===== src/rtl/rf_ctrl_pkg.sv =====
// Shared types and default widths for the register-file writeback controller.
package rf_ctrl_pkg;

    typedef enum logic {
        SRC_EX  = 1'b0,
        SRC_MEM = 1'b1
    } src_e;

    localparam int unsigned ADDR_W_DEF = 6;
    localparam int unsigned DATA_W_DEF = 32;

endpackage


===== src/rtl/rr_arb2.sv =====
// Two-requester round-robin arbiter: the source not granted last wins a contention.
module rr_arb2 (
    input  logic clk,
    input  logic rst_n_i,
    input  logic req_ex_i,
    input  logic req_mem_i,
    output logic gnt_ex_o,
    output logic gnt_mem_o
);
    import rf_ctrl_pkg::*;

    src_e last_q;
    src_e last_d;

    always_ff @(posedge clk or negedge rst_n_i) begin
        if (!rst_n_i) begin
            last_q <= SRC_MEM;
        end else begin
            last_q <= last_d;
        end
    end

    // Grants are masked while reset is held so no request is taken during reset.
    always_comb begin
        gnt_ex_o  = rst_n_i & req_ex_i  & (~req_mem_i | (last_q == SRC_MEM));
        gnt_mem_o = rst_n_i & req_mem_i & (~req_ex_i  | (last_q == SRC_EX));
    end

    always_comb begin
        last_d = last_q;
        if (gnt_ex_o) begin
            last_d = SRC_EX;
        end else if (gnt_mem_o) begin
            last_d = SRC_MEM;
        end
    end

endmodule


===== src/rtl/rf_wb_ctrl.sv =====
// Register-file writeback controller: arbitrates EX/MEM writebacks into one
// registered write port and tracks outstanding destinations for hazard queries.
module rf_wb_ctrl
    import rf_ctrl_pkg::*;
#(
    parameter int unsigned addr_width_p = ADDR_W_DEF,
    parameter int unsigned data_width_p = DATA_W_DEF
) (
    input  logic                    clk,
    input  logic                    rst_n_i,
    input  logic                    ex_valid_i,
    input  logic [addr_width_p-1:0] ex_addr_i,
    input  logic [data_width_p-1:0] ex_data_i,
    output logic                    ex_ready_o,
    input  logic                    mem_valid_i,
    input  logic [addr_width_p-1:0] mem_addr_i,
    input  logic [data_width_p-1:0] mem_data_i,
    output logic                    mem_ready_o,
    input  logic                    issue_i,
    input  logic [addr_width_p-1:0] issue_addr_i,
    input  logic [addr_width_p-1:0] rs_addr_i,
    input  logic [addr_width_p-1:0] rd_addr_i,
    output logic                    rs_busy_o,
    output logic                    rd_busy_o,
    output logic                    wen_o,
    output logic [addr_width_p-1:0] w_addr_o,
    output logic [data_width_p-1:0] w_data_o
);

    localparam int unsigned REGS = 1 << addr_width_p;

    logic                    gnt_ex;
    logic                    gnt_mem;
    logic                    wen_q,    wen_d;
    logic [addr_width_p-1:0] w_addr_q, w_addr_d;
    logic [data_width_p-1:0] w_data_q, w_data_d;
    logic [REGS-1:0]         pend_q,   pend_d;

    rr_arb2 u_arb (
        .clk       (clk),
        .rst_n_i   (rst_n_i),
        .req_ex_i  (ex_valid_i),
        .req_mem_i (mem_valid_i),
        .gnt_ex_o  (gnt_ex),
        .gnt_mem_o (gnt_mem)
    );

    assign ex_ready_o  = gnt_ex;
    assign mem_ready_o = gnt_mem;

    always_comb begin
        wen_d    = gnt_ex | gnt_mem;
        w_addr_d = w_addr_q;
        w_data_d = w_data_q;
        if (gnt_ex) begin
            w_addr_d = ex_addr_i;
            w_data_d = ex_data_i;
        end else if (gnt_mem) begin
            w_addr_d = mem_addr_i;
            w_data_d = mem_data_i;
        end
    end

    // Set is applied after clear so a same-address issue and retire leaves the bit set.
    always_comb begin
        pend_d = pend_q;
        if (wen_q) begin
            pend_d[w_addr_q] = 1'b0;
        end
        if (issue_i) begin
            pend_d[issue_addr_i] = 1'b1;
        end
    end

    always_ff @(posedge clk or negedge rst_n_i) begin
        if (!rst_n_i) begin
            wen_q    <= 1'b0;
            w_addr_q <= '0;
            w_data_q <= '0;
            pend_q   <= '0;
        end else begin
            wen_q    <= wen_d;
            w_addr_q <= w_addr_d;
            w_data_q <= w_data_d;
            pend_q   <= pend_d;
        end
    end

    // A register being written this cycle is already safe to read.
    always_comb begin
        rs_busy_o = pend_q[rs_addr_i] & ~(wen_q && (w_addr_q == rs_addr_i));
        rd_busy_o = pend_q[rd_addr_i] & ~(wen_q && (w_addr_q == rd_addr_i));
    end

    assign wen_o    = wen_q;
    assign w_addr_o = w_addr_q;
    assign w_data_o = w_data_q;

endmodule


===== config.mk =====
export PLATFORM = ihp-sg13g2
export DESIGN_NAME = rf_wb_ctrl
export DESIGN_NICKNAME = d
export VERILOG_FILES = /design/src/rtl/rf_ctrl_pkg.sv /design/src/rtl/rr_arb2.sv /design/src/rtl/rf_wb_ctrl.sv
export SDC_FILE = /design/constraint.sdc
export NUM_CORES = 1
export LEC_CHECK = 0
export ABC_CLOCK_PERIOD_IN_PS = 1400
export BUFFER_PORTS_ARGS = -buffer_cell sg13g2_buf_2
export CAP_MARGIN = 20
export CORE_AREA = 22 22 171 174
export DETAILED_ROUTE_END_ITERATION = 7
export DIE_AREA = 0 0 193 196
export PLACE_DENSITY = 0.78
export SYNTH_ARGS = -nofsm -noshare
export SYNTH_HDL_FRONTEND = slang
export SYNTH_SLANG_ARGS = --single-unit

===== constraint.sdc =====
create_clock -name clk -period 1.4 [get_ports clk]
set_clock_uncertainty 0.1 [all_clocks]
set_input_delay 0.28 -clock clk [delete_from_list [all_inputs] [get_ports clk]]
set_output_delay 0.28 -clock clk [all_outputs]
set_load 0.02 [all_outputs]

==> results of run 1 <==
## worst max path at each step
stage                         startpoint        end  slack [ps]  cells after the start
floorplan                   rd_addr_i[0]  rd_busy_o         -70                      7
global placement            rs_addr_i[0]  rs_busy_o        -280                      8
detailed placement          rs_addr_i[0]  rs_busy_o        -310                      8
CTS                         rs_addr_i[0]  rs_busy_o        -250                      9
global route        pend_q[22]$_DFF_PN0_  rs_busy_o        -330                      6
finish              pend_q[45]$_DFF_PN0_  rs_busy_o        -250                      6
## placed cells by master (no fill, tap or decap), drive strengths merged, types with 10 or more instances in the layout
| cell type | netlist | routed |
|---|---|---|
| a21oi | 42 | 42 |
| buf | 56 | 270 |
| dfrbpq | 104 | 104 |
| inv | 8 | 16 |
| mux4 | 35 | 35 |
| nand2 | 58 | 58 |
| nand2b | 10 | 10 |
| nand3 | 12 | 12 |
| nor2b | 44 | 44 |
| o21ai | 169 | 169 |
| xor2 | 11 | 11 |
## through the flow
| stage | setup slack [ps] | cell area, um2 | util, % |
|---|---|---|---|
| after floorplan | -73.59 | 10920 | - |
| after global placement | -276.2 | 12500 | 55.56 |
| after detailed placement | -307.2 | 12500 | 55.56 |
| after CTS | -247.9 | 13520 | 60.11 |
| after global routing | -334.0 | 13650 | 60.65 |
| final | -247.9 | 13650 | 60.65 |
## registers in the layout, summed over array words and instances (netlist names)
| signal | cells |
|---|---|
| pend_q | 64 |
| w_data_o | 32 |
| w_addr_o | 6 |
| u_arb.last_q | 1 |
| wen_o | 1 |
## tightest hold or removal path: stages
cell	delay, ps
buf_2	60
a21oi_1	70
o21ai_1	50
## layer usage
layer   vias up  share of wire, %  track usage [%]
Metal5        -              0.40          0.01876
Metal4       15               7.3           0.6696
Metal1     2684                 -                -
Metal2     2665                51            25.77
Metal3      318                41            14.26
## power breakdown
group	internal (mW)	switching [mW]	total, mW
clock	1.73	0.875	2.60
sequential	4.86	0.423	5.28
combinational	0.916	0.937	1.85
## cell type report
| type | instances | share of cell area, % |
|---|---|---|
| Sequential cell | 104 | 37.57 |
| Timing Repair Buffer | 253 | 19.13 |
| Clock buffer | 17 | 5.491 |
| Multi-Input combinational cell | 426 | 37.16 |
| Clock inverter | 8 | 0.3191 |
| Inverter | 8 | 0.3191 |
## logic make-up (layout without fill, tap and decap cells)
kind of cell | after synthesis | in the layout | synth area share, %
flip-flops | 104 | 104 | 46.65
XOR/XNOR | 11 | 11 | 1.462
multiplexers | 43 | 43 | 13.56
buffers and inverters | 64 | 286 | 7.227
AO/OA/AOI/OAI | 214 | 214 | 17.93
AND/OR/NAND/NOR | 158 | 158 | 13.17
## repair_timing
item	4_1_cts	5_1_grt
gates resized for setup	32	4
cloned	0	0
endpoints found under the setup margin	2	36
setup buffers	4	8
hold endpoints to repair	0	0
pin swaps	7	4
==> summary.md, run 1 <==
| Metric | Value |
|---|---|
| Count of unique library cells instantiated by Yosys | 32 |
| Sum Neg Setup Slack | -464.8 ps |
| Cell Count, Final, Fillers Out | 816 |
| Max-fanout violation count | 1 |
| Leading area contributor after synthesis | dfrbpq_1 |
| Min cycle time layout | about 1600 ps |
| Area Growth Syn to Fin | 24.95% |
| R2R depth | 7 |
| Fmax | just over 600 MHz |
| RR Startpoint | w_addr_o[2]$_DFFE_PN0P_ |
| Area contributors post-synth | dfrbpq_1, o21ai_1, mux4_1 |
| Worst path max stage delay | about 210 ps |
| CTS tree | done |
| Starting Density | about half |
| Clock buffer count from CTS | 17 |
| Initial antenna violation count | 0 |
| Placed Cells | 779 |
| Synth Flop Type | dfrbpq_1 |
| WL Metal4 | around 2000 um |
| Detailed Route Iter0 Violations | about 500 |
| Multi-input combinational cell area | ~5100 um2 |
| CTS Hold Buffers Added | 0 |
| Pwr Total | ~9.7 mW |
| Ratio of final minimum period to clock period | 117.7% |
| Worst Hold Slack | between 90 and 100 ps |
| Hold Fails Final Rpt | 0 |
| # IOs | approximately 140 |
| Synth cell count leaders | o21ai_1, dfrbpq_1, nand2_1, nor2b_1, a21oi_1 |
| Initial DRT Pass Iterations | 5 |
| Via count | roughly 5700 |
| Ratio of cells with drive above 1 in the final layout | 29.66% |
| Clk root buf | buf_8 |
| Most common cell in the netlist | o21ai_1 |
| Worst setup SP type | register |
| IO Port Bufs | 141 |
| WHS Endpoint | w_data_o[18]$_DFFE_PN0P_ |
| Congestion Overflow GR | 0 |
| Relative slew slack | 85.66% |
| Htree depth | 4 |
| Placer's final routability congestion estimate | between 0.5 and 0.6 |
| Sequential element share of the synthesized area | 46.65% |
| Crit. End Element | output port |
| Cell area after synthesis | 10920 um2 |
| Placeable Area | ~22000 um2 |
| Post-DP HPWL | 21750 um |
| CP Class | reg2out |
| Metal3 Wirelength | between 10000 and 15000 um |
| Cell family with most CP delay | multiplexers |
| Outcome | finished with violations |
| Tot GR Track Use | about 9.9% |
| Avg Cell Area, Syn | about 18 um2 |
| Sequential cell area | a little over 5000 um2 |
| Nets | between 900 and 1000 |
| Antenna diode count | 0 |
| Synth Net Count | ~690 |
| DR vias/cell | approximately 7 |
| Clock-pin slew on the worst setup and hold paths | roughly 30 ps |
| Cells on Worst Hold Path | 3 |
| Max clock buf depth | 2 |
| Slowest-stage cell, CP | mux4_1 |
| Data arrival time of the worst path | around 1300 ps |
| Clock Latency Late Sink | 300 ps |
| Tightest Pin Transition | approximately 360 ps |
| Vias in the first global route | roughly 5600 |
| RSZ-0062 raised after global routing | yes |
| Hold path startpoint | ex_data_i[18] |
| Cell breakdown of the critical path | mux4_1 > mux2_2 > nor3_2 > nor4_2 > a21o_1 > buf_8 |
| Die Span X | 193 um |
| Routed WL per cell | roughly 35 um |
| Ys Warns | 1 |
| Leak pwr | slightly below 700 nW |
| Worst R2R End | pend_q[45]$_DFF_PN0_ |
| Fillers | roughly 1100 |
| WP buf/inv | 1 |
| CP Data Required Time | about 1000 ps |
| First-pass GRT wire length | 41980 um |
| Seq cells post-synth | between 100 and 150 |
| Sink Count | 104 |
| Setup WS post-layout | -247.9 ps |
| Die height | 196 um |
| Post-Syn Instances | a little under 600 |
| Well tap count | 0 |
| Max Cap Viol | 0 |
| Final wirelength | roughly 28000 um |
| Pwr Density | ~710 nW/um2 |
| Slew Limit Fails | 0 |
| R2r setup slk | 70 ps |
| Post-DRT Antenna Nets | 0 |
| Die area | between 30000 and 40000 um2 |
| Max rail drop VDD | about 10000 uV |
| CP Max Fanout | 3 |
| Hold Path Class | in2reg |
| DRC | 0 |
| Setup violators final | 2 |
| Largest net degree at the start of global routing | 17 |
| Row cnt | 40 |
| Post-synth top area share | 46.65% |
| Violated checks | max-fanout violations, negative setup slack |
| Metal2 WL | about 14000 um |
Power figures use the tool's default switching activity.
==> inputs of run 2 (changes only) <==
--- a/config.mk
+++ b/config.mk
@@ -5,13 +5,14 @@
 export SDC_FILE = /design/constraint.sdc
 export NUM_CORES = 1
 export LEC_CHECK = 0
+export ABC_AREA = 1
 export ABC_CLOCK_PERIOD_IN_PS = 1400
 export BUFFER_PORTS_ARGS = -buffer_cell sg13g2_buf_2
 export CAP_MARGIN = 20
-export CORE_AREA = 22 22 171 174
+export CORE_AREA = 22 22 175 178
 export DETAILED_ROUTE_END_ITERATION = 7
-export DIE_AREA = 0 0 193 196
-export PLACE_DENSITY = 0.78
+export DIE_AREA = 0 0 197 200
+export PLACE_DENSITY = 0.79
 export SYNTH_ARGS = -nofsm -noshare
 export SYNTH_HDL_FRONTEND = slang
 export SYNTH_SLANG_ARGS = --single-unit
==> run 2 against run 1 <==
Net effect:
- the flow still finishes with violations (max-fanout violations, negative setup slack)
- design area increased by 5.2%
- synthesized cell count increased by 43%
- combinational power increased by 30%
- first-iteration DRC count decreased by 7.0%
- clock power decreased by 2%
- flip-flop and latch count unchanged
- routed wire length increased by 5.3%
- maximum frequency increased by 4.1%
==> summary.md, run 2 <==
| Metric | Value |
|---|---|
| Outcome | finished with violations |
| Violated checks | max-fanout violations, negative setup slack |
| CTS Hold Buffers Added | 0 (unchanged) |
| Hold path startpoint | ex_data_i[24] |
| Cell area after synthesis | 11730 um2 (+7.4%) |
| Leak pwr | 680.9 nW (+0.68%) |
| Worst path max stage delay | 260 ps (+50 ps) |
| Nets | 1180 (+30%) |
| Initial antenna violation count | 0 (unchanged) |
| Area fraction in and, or, nand and nor cells after synthesis | 24.60% (+11 points) |
| Die Span X | 197 um (+2.1%) |
| Clk root buf | buf_8 |
| Congestion Overflow GR | 0 (unchanged) |
| Area Growth Syn to Fin | 22.47% |
| Slowest-stage cell, CP | dfrbpq_1 |
| Vias in the first global route | 6626 (+19%) |
| DR vias/cell | 6.229 (-11%) |
| DRC | 0 (unchanged) |
| Avg Cell Area, Syn | 13.84 um2 (-25%) |
| Relative slew slack | 87.76% (+2.1 points) |
| Cell family with most CP delay | flip-flops |
| WP buf/inv | 2 (+1) |
| Die area | 39400 um2 (+4.2%) |
| Clock Latency Late Sink | 300 ps (about the same) |
| Mux cell area share after synthesis | 0% (-14 points) |
| CP Max Fanout | 6 (+3) |
| First-pass GRT wire length | 44820 um (+6.8%) |
| Post-DP HPWL | 24640 um (+13%) |
| R2R depth | 5 (-2) |
| Die height | 200 um (+2.0%) |
| Routed WL per cell | 27.29 um (-21%) |
| Clock-pin slew on the worst setup and hold paths | 30 ps (about the same) |
| # IOs | 142 (unchanged) |
| Cells on Worst Hold Path | 3 (unchanged) |
| Most common cell in the netlist | o21ai_1 |
| XOR/XNOR share of the synthesized area | 0.1238% (-1.3 points) |
| Post-DRT Antenna Nets | 0 (unchanged) |
| Synth Net Count | 946 (+37%) |
| Max Cap Viol | 0 (unchanged) |
| Synth cell count leaders | o21ai_1, nand2_1, nand3_1, dfrbpq_1 |
| Tightest Pin Transition | 306.9 ps (-52.70 ps) |
| Placeable Area | 23660 um2 (+5.1%) |
| Ratio of cells with drive above 1 in the final layout | 23.64% (-6.0 points) |
| Max-fanout violation count | 1 (unchanged) |
| Sequential element share of the synthesized area | 43.45% (-3.2 points) |
| CP Data Required Time | 1020 ps (about the same) |
| RR Startpoint | w_addr_o[2]$_DFFE_PN0P_ |
| WHS Endpoint | w_data_o[24]$_DFFE_PN0P_ |
| Compound-cell area share of the yosys netlist | 20.04% (+2.1 points) |
| RSZ-0062 raised after global routing | yes |
| Sum Neg Setup Slack | -352.8 ps (+112.0 ps) |
| Post-Syn Instances | 847 (+43%) |
| Detailed Route Iter0 Violations | 462 (-7.0%) |
| Post-synth top area share | 43.45% (-3.2 points) |
| Pwr Density | 757.5 nW/um2 (+6.2%) |
| Via count | 6771 (+19%) |
| Worst setup SP type | register |
| Fillers | 1280 (+18%) |
| Max clock buf depth | 2 (unchanged) |
| Ratio of final minimum period to clock period | 113.1% (-4.6 points) |
| Ys Warns | 1 (unchanged) |
| Starting Density | 49.57% (+1.0 points) |
| Worst R2R End | pend_q[36]$_DFF_PN0_ |
| Crit. End Element | output port |
| Count of unique library cells instantiated by Yosys | 30 (-6.3%) |
| Initial DRT Pass Iterations | 4 (-1) |
| IO Port Bufs | 141 (unchanged) |
| Largest family of logic cells by synthesized area | simple AND/OR/NAND/NOR gates |
| Area contributors post-synth | dfrbpq_1, o21ai_1, nand2_1 |
| Row cnt | 41 (+2.5%) |
| Max reg flops | 64 (unchanged) |
| Final wirelength | 29660 um (+5.3%) |
| Leading area contributor after synthesis | dfrbpq_1 |
| Setup WS post-layout | -182.9 ps (+65.01 ps) |
| Well tap count | 0 (unchanged) |
| R2r setup slk | 110 ps (+40 ps) |
| CP Class | reg2out |
| Commonest cells after routing, fill and taps aside | o21ai_1, buf_2, nand2_1 |
| Sequential cell area | 5142 um2 (+0.28%) |
| CTS tree | done |
| Slew Limit Fails | 0 (unchanged) |
| Synth Flop Type | dfrbpq_1 |
| Largest net degree at the start of global routing | 17 (unchanged) |
| DP Worst Slack | -178.8 ps (+128.4 ps) |
| Cell breakdown of the critical path | inv_2 > a22oi_1 > nand4_1 > nor3_1 > a21oi_1 > buf_2 |
| Setup violators final | 2 (unchanged) |
| Top reg by flops | pend_q |
| Min cycle time layout | 1583 ps (-65.02 ps) |
| Multi-input combinational cell area | 5267 um2 (+3.9%) |
| Data arrival time of the worst path | 1200 ps (-70 ps) |
| Hold Fails Final Rpt | 0 (unchanged) |
| Tot GR Track Use | 10.11% (+0.25 points) |
| Hold Path Class | in2reg |
| Commonest non-fill, non-tap cell in the layout | o21ai_1 |
| Sink Count | 104 (unchanged) |
| Antenna diode count | 0 (unchanged) |
| Fmax | 631.7 MHz (+4.1%) |
| Placer's final routability congestion estimate | 0.6284 (+14%) |
| Htree depth | 4 (unchanged) |
| Max rail drop VDD | 12220 uV (+17%) |
| Clock buffer count from CTS | 17 (unchanged) |
| Seq cells post-synth | 104 (unchanged) |
[run 2: cell count changes after synthesis, moves of 8 or more]
cell,delta
nor2b_1,-43
inv_1,+42
nand2_1,+103
mux4_1,-35
nor2_1,+34
nand3_1,+101
xor2_1,-11
o21ai_1,+20
buf_1,+8
a21oi_1,+9
nand2b_1,+14
[run 2: kinds of logic (layout without fill, tap and decap cells)]
| family | count (synthesis) | count (layout) |
|---|---|---|
| xor gates and xnor gates | 1 | 1 |
| buffers and inverters | 137 | 377 |
| DFF | 104 | 104 |
| and+or+nand+nor | 351 | 351 |
| AOI/OAI and AO/OA | 254 | 254 |
[run 2: worst min-delay path: stages]
cell and delay [ps]:
buf_2 60, nor2_1 60, o21ai_1 60
[run 2: through the flow]
stage / hold slack (ps) / instances / util [%] / power [mW] / cell area, um2
detailed placement: 184.2 / 1053 / 56.29 / 8.132 / 13320
global placement: 179.4 / 1053 / 56.29 / 8.058 / 13320
finish: 92.94 / 1087 / 60.71 / 10.88 / 14360
global route: 74.26 / 1087 / 60.71 / 11.38 / 14360
CTS: 75.55 / 1083 / 60.22 / 10.82 / 14250
floorplan: 169.7 / 847 / - / 7.146 / 11730
[run 2: layout make-up]
type                            count  area share (%)
Multi-Input combinational cell    606           36.68
Inverter                           62           2.982
Sequential cell                   104           35.81
Clock buffer                       17           5.218
Clock inverter                      8          0.3032
Timing Repair Buffer              290           19.01
[run 2: where the power goes]
group / internal, mW / switching [mW] / total [mW]
sequential: 5.33 / 0.599 / 5.93
combinational: 0.981 / 1.42 / 2.40
clock: 1.73 / 0.823 / 2.55
[run 2: worst max-delay path by stage]
stage,cells after the start,to,slack [ps],from
after floorplan,10,rs_busy_o,40,rs_addr_i[2]
after global placement,11,rd_busy_o,-180,rd_addr_i[2]
after detailed placement,12,rs_busy_o,-180,rs_addr_i[2]
after CTS,9,rd_busy_o,-190,pend_q[57]$_DFF_PN0_
after global routing,10,rs_busy_o,-260,pend_q[57]$_DFF_PN0_
final,6,rd_busy_o,-180,w_addr_o[1]$_DFFE_PN0P_
[run 2: metal layers]
| metal | share of wire [%] | vias to the layer above | wire length [um] | track usage, % |
|---|---|---|---|---|
| Metal3 | 51 | 252 | 15230 | 18.06 |
| Metal4 | 4.7 | 2 | 1402 | 0 |
| Metal1 | - | 3403 | - | - |
| Metal2 | 44 | 3114 | 13020 | 22.87 |
| Metal5 | 0.027 | - | 8 | 0 |
[run 2: what timing repair did]
| item | 4_1_cts | 5_1_grt |
|---|---|---|
| endpoints found under the setup margin | 2 | 4 |
| pin swaps | 11 | 12 |
| resized for setup | 27 | 21 |
| cloned | 0 | 0 |
| setup buffers | 5 | 4 |
==> inputs of run 3 (changes only) <==
--- a/config.mk
+++ b/config.mk
@@ -8,10 +8,11 @@
 export ABC_AREA = 1
 export ABC_CLOCK_PERIOD_IN_PS = 1400
 export BUFFER_PORTS_ARGS = -buffer_cell sg13g2_buf_2
-export CAP_MARGIN = 20
+export CAP_MARGIN = 30
 export CORE_AREA = 22 22 175 178
 export DETAILED_ROUTE_END_ITERATION = 7
 export DIE_AREA = 0 0 197 200
+export GPL_ROUTABILITY_DRIVEN = 0
 export PLACE_DENSITY = 0.79
 export SYNTH_ARGS = -nofsm -noshare
 export SYNTH_HDL_FRONTEND = slang
==> constraint.sdc (replaced) <==
create_clock -name clk -period 1.4 [get_ports clk]
set_clock_uncertainty 0.1 [all_clocks]
set_input_delay 0.14 -clock clk [delete_from_list [all_inputs] [get_ports clk]]
set_output_delay 0.14 -clock clk [all_outputs]
set_load 0.02 [all_outputs]
==> run 3 against run 2 <==
Net effect:
- the run still ends with max-fanout violations, negative setup slack unresolved
- worst setup slack better by 140 ps
- first-iteration DRC count up 22%
- design area up 5.9%
- hold slack worse by 38 ps
- critical path type unchanged
==> summary.md, run 3 (synthesis gave the netlist of run 2 again) <==
| Metric | Value |
|---|---|
| Detailed Route Iter0 Violations | 563 (+22%) |
| Antenna diode count | 0 (unchanged) |
| Max-fanout violation count | 1 (unchanged) |
| Commonest cells after routing, fill and taps aside | o21ai_1, nand2_1, buf_2 |
| CTS tree | done |
| Pwr Total | 11.06 mW (+1.7%) |
| Top reg by flops | pend_q |
| Clock Latency Late Sink | 290 ps (about the same) |
| Row cnt | 41 (unchanged) |
| CP Max Fanout | 2 (-4) |
| Nets | 1218 (+3.2%) |
| Pwr Density | 727.2 nW/um2 (-4.0%) |
| RSZ-0062 raised after global routing | yes |
| Hold Fails Final Rpt | 0 (unchanged) |
| Clock-pin slew on the worst setup and hold paths | 30 ps (about the same) |
| Die Span X | 197 um (unchanged) |
| Violated checks | max-fanout violations, negative setup slack |
| Fmax | 692.9 MHz (+9.7%) |
| Tot GR Track Use | 11.67% (+1.6 points) |
| Via count | 7555 (+12%) |
| Setup WS post-layout | -43.14 ps (+139.8 ps) |
| Area Growth Syn to Fin | 29.74% |
| Multi-input combinational cell area | 5293 um2 (+0.48%) |
| Sink Count | 104 (unchanged) |
| Setup violators final | 2 (unchanged) |
| First-pass GRT wire length | 51770 um (+16%) |
| Clock buffer count from CTS | 17 (unchanged) |
| Vias in the first global route | 7181 (+8.4%) |
| Max Cap Viol | 0 (unchanged) |
| Commonest non-fill, non-tap cell in the layout | o21ai_1 |
| Clk root buf | buf_8 |
| Crit. End Element | output port |
| Well tap count | 0 (unchanged) |
| DRC | 0 (unchanged) |
| Fillers | 1172 (-8.4%) |
| # IOs | 142 (unchanged) |
| Final wirelength | 34990 um (+18%) |
| Ratio of final minimum period to clock period | 103.1% (-10 points) |
| Max clock buf depth | 2 (unchanged) |
| Die area | 39400 um2 (unchanged) |
| Ratio of cells with drive above 1 in the final layout | 22.84% (-0.80 points) |
| Sum Neg Setup Slack | -77.19 ps (+275.6 ps) |
| CP Class | reg2out |
| Sequential cell area | 5162 um2 (+0.39%) |
| Data arrival time of the worst path | 1200 ps (about the same) |
| Max reg flops | 64 (unchanged) |
| Initial antenna violation count | 0 (unchanged) |
| Post-DRT Antenna Nets | 0 (unchanged) |
| Starting Density | 49.57% (unchanged) |
| Hold Path Class | in2reg |
| IO Port Bufs | 141 (unchanged) |
| Initial DRT Pass Iterations | 5 (+1) |
| Tightest Pin Transition | 348.6 ps (+41.71 ps) |
| Routed WL per cell | 31.10 um (+14%) |
| Placeable Area | 23660 um2 (unchanged) |
| DR vias/cell | 6.716 (+7.8%) |
| Relative slew slack | 86.10% (-1.7 points) |
| Worst setup SP type | register |
| Max rail drop VDD | 13240 uV (+8.3%) |
| Die height | 200 um (unchanged) |
| Outcome | finished with violations |
| CP Data Required Time | 1160 ps (+140 ps) |
| Min cycle time layout | 1443 ps (-139.8 ps) |
| Post-DP HPWL | 24180 um (-1.9%) |
| DP Worst Slack | 2.306 ps (+181.1 ps) |
| Htree depth | 4 (unchanged) |
| Slew Limit Fails | 0 (unchanged) |
| Leak pwr | 656.4 nW (-3.6%) |
| Congestion Overflow GR | 0 (unchanged) |
| Largest net degree at the start of global routing | 17 (unchanged) |
[run 3: worst paths after layout]
check / from / end / slack (ps) / cells past startpoint
max reg2reg: u_arb.last_q$_DFFE_PN1P_ / w_data_o[11]$_DFFE_PN0P_ / 90 / 6
min: ex_valid_i / u_arb.last_q$_DFFE_PN1P_ / 50 / 3
max: pend_q[30]$_DFF_PN0_ / rd_busy_o / -40 / 9
max in group asynchronous: rst_n_i / pend_q[58]$_DFF_PN0_ / 500 / 4
min in group asynchronous: rst_n_i / pend_q[53]$_DFF_PN0_ / 120 / 2
min reg2reg: w_data_o[13]$_DFFE_PN0P_ / w_data_o[13]$_DFFE_PN0P_ / 190 / 2
[run 3: critical path, stage by stage (launching register included)]
cell and delay, ps:
dfrbpq_2 190, inv_1 50, nand2_1 40, nand3_1 80
nand3_1 60, nand3_1 130, nand3_1 60, nand3_1 80
a21oi_1 90, buf_2 110
[run 3: layout make-up]
class                           instances  area share, %
Clock inverter                          8         0.2862
Clock buffer                           17          4.925
Inverter                               62          2.862
Timing Repair Buffer                  328          23.21
Sequential cell                       104          33.93
Multi-Input combinational cell        606          34.79
[run 3: repair_timing]
item                                    4_1_cts  5_1_grt
gates resized for setup                      34       31
hold buffers                                 74        0
pin swaps                                    18       20
endpoints found under the setup margin        4       12
setup buffers                                 4        3
endpoints found under the hold margin        42        0
[run 3: where the power goes]
part / internal [mW] / total, mW / switching (mW)
clock: 1.73 / 2.58 / 0.849
combinational: 1.04 / 2.54 / 1.51
sequential: 5.35 / 5.94 / 0.591
[run 3: through the flow]
stage          instance area, um2  hold slack, ps  util, %  instances
2_1_floorplan               11730           137.0        -        847
3_3_place_gp                12990           178.0    54.89       1019
3_5_place_dp                12990           183.6    54.89       1019
4_1_cts                     15090           32.23    63.79       1122
5_1_grt                     15210           51.21    64.31       1125
6_report                    15210           54.86    64.31       1125
[run 3: routing by layer]
layer | vias up | GRT usage, % | wire (um)
Metal4 | 29 | 0.9340 | 3097
Metal3 | 520 | 19.00 | 16190
Metal5 | - | 0.1861 | 233
Metal2 | 3529 | 27.69 | 15470
Metal1 | 3477 | - | -
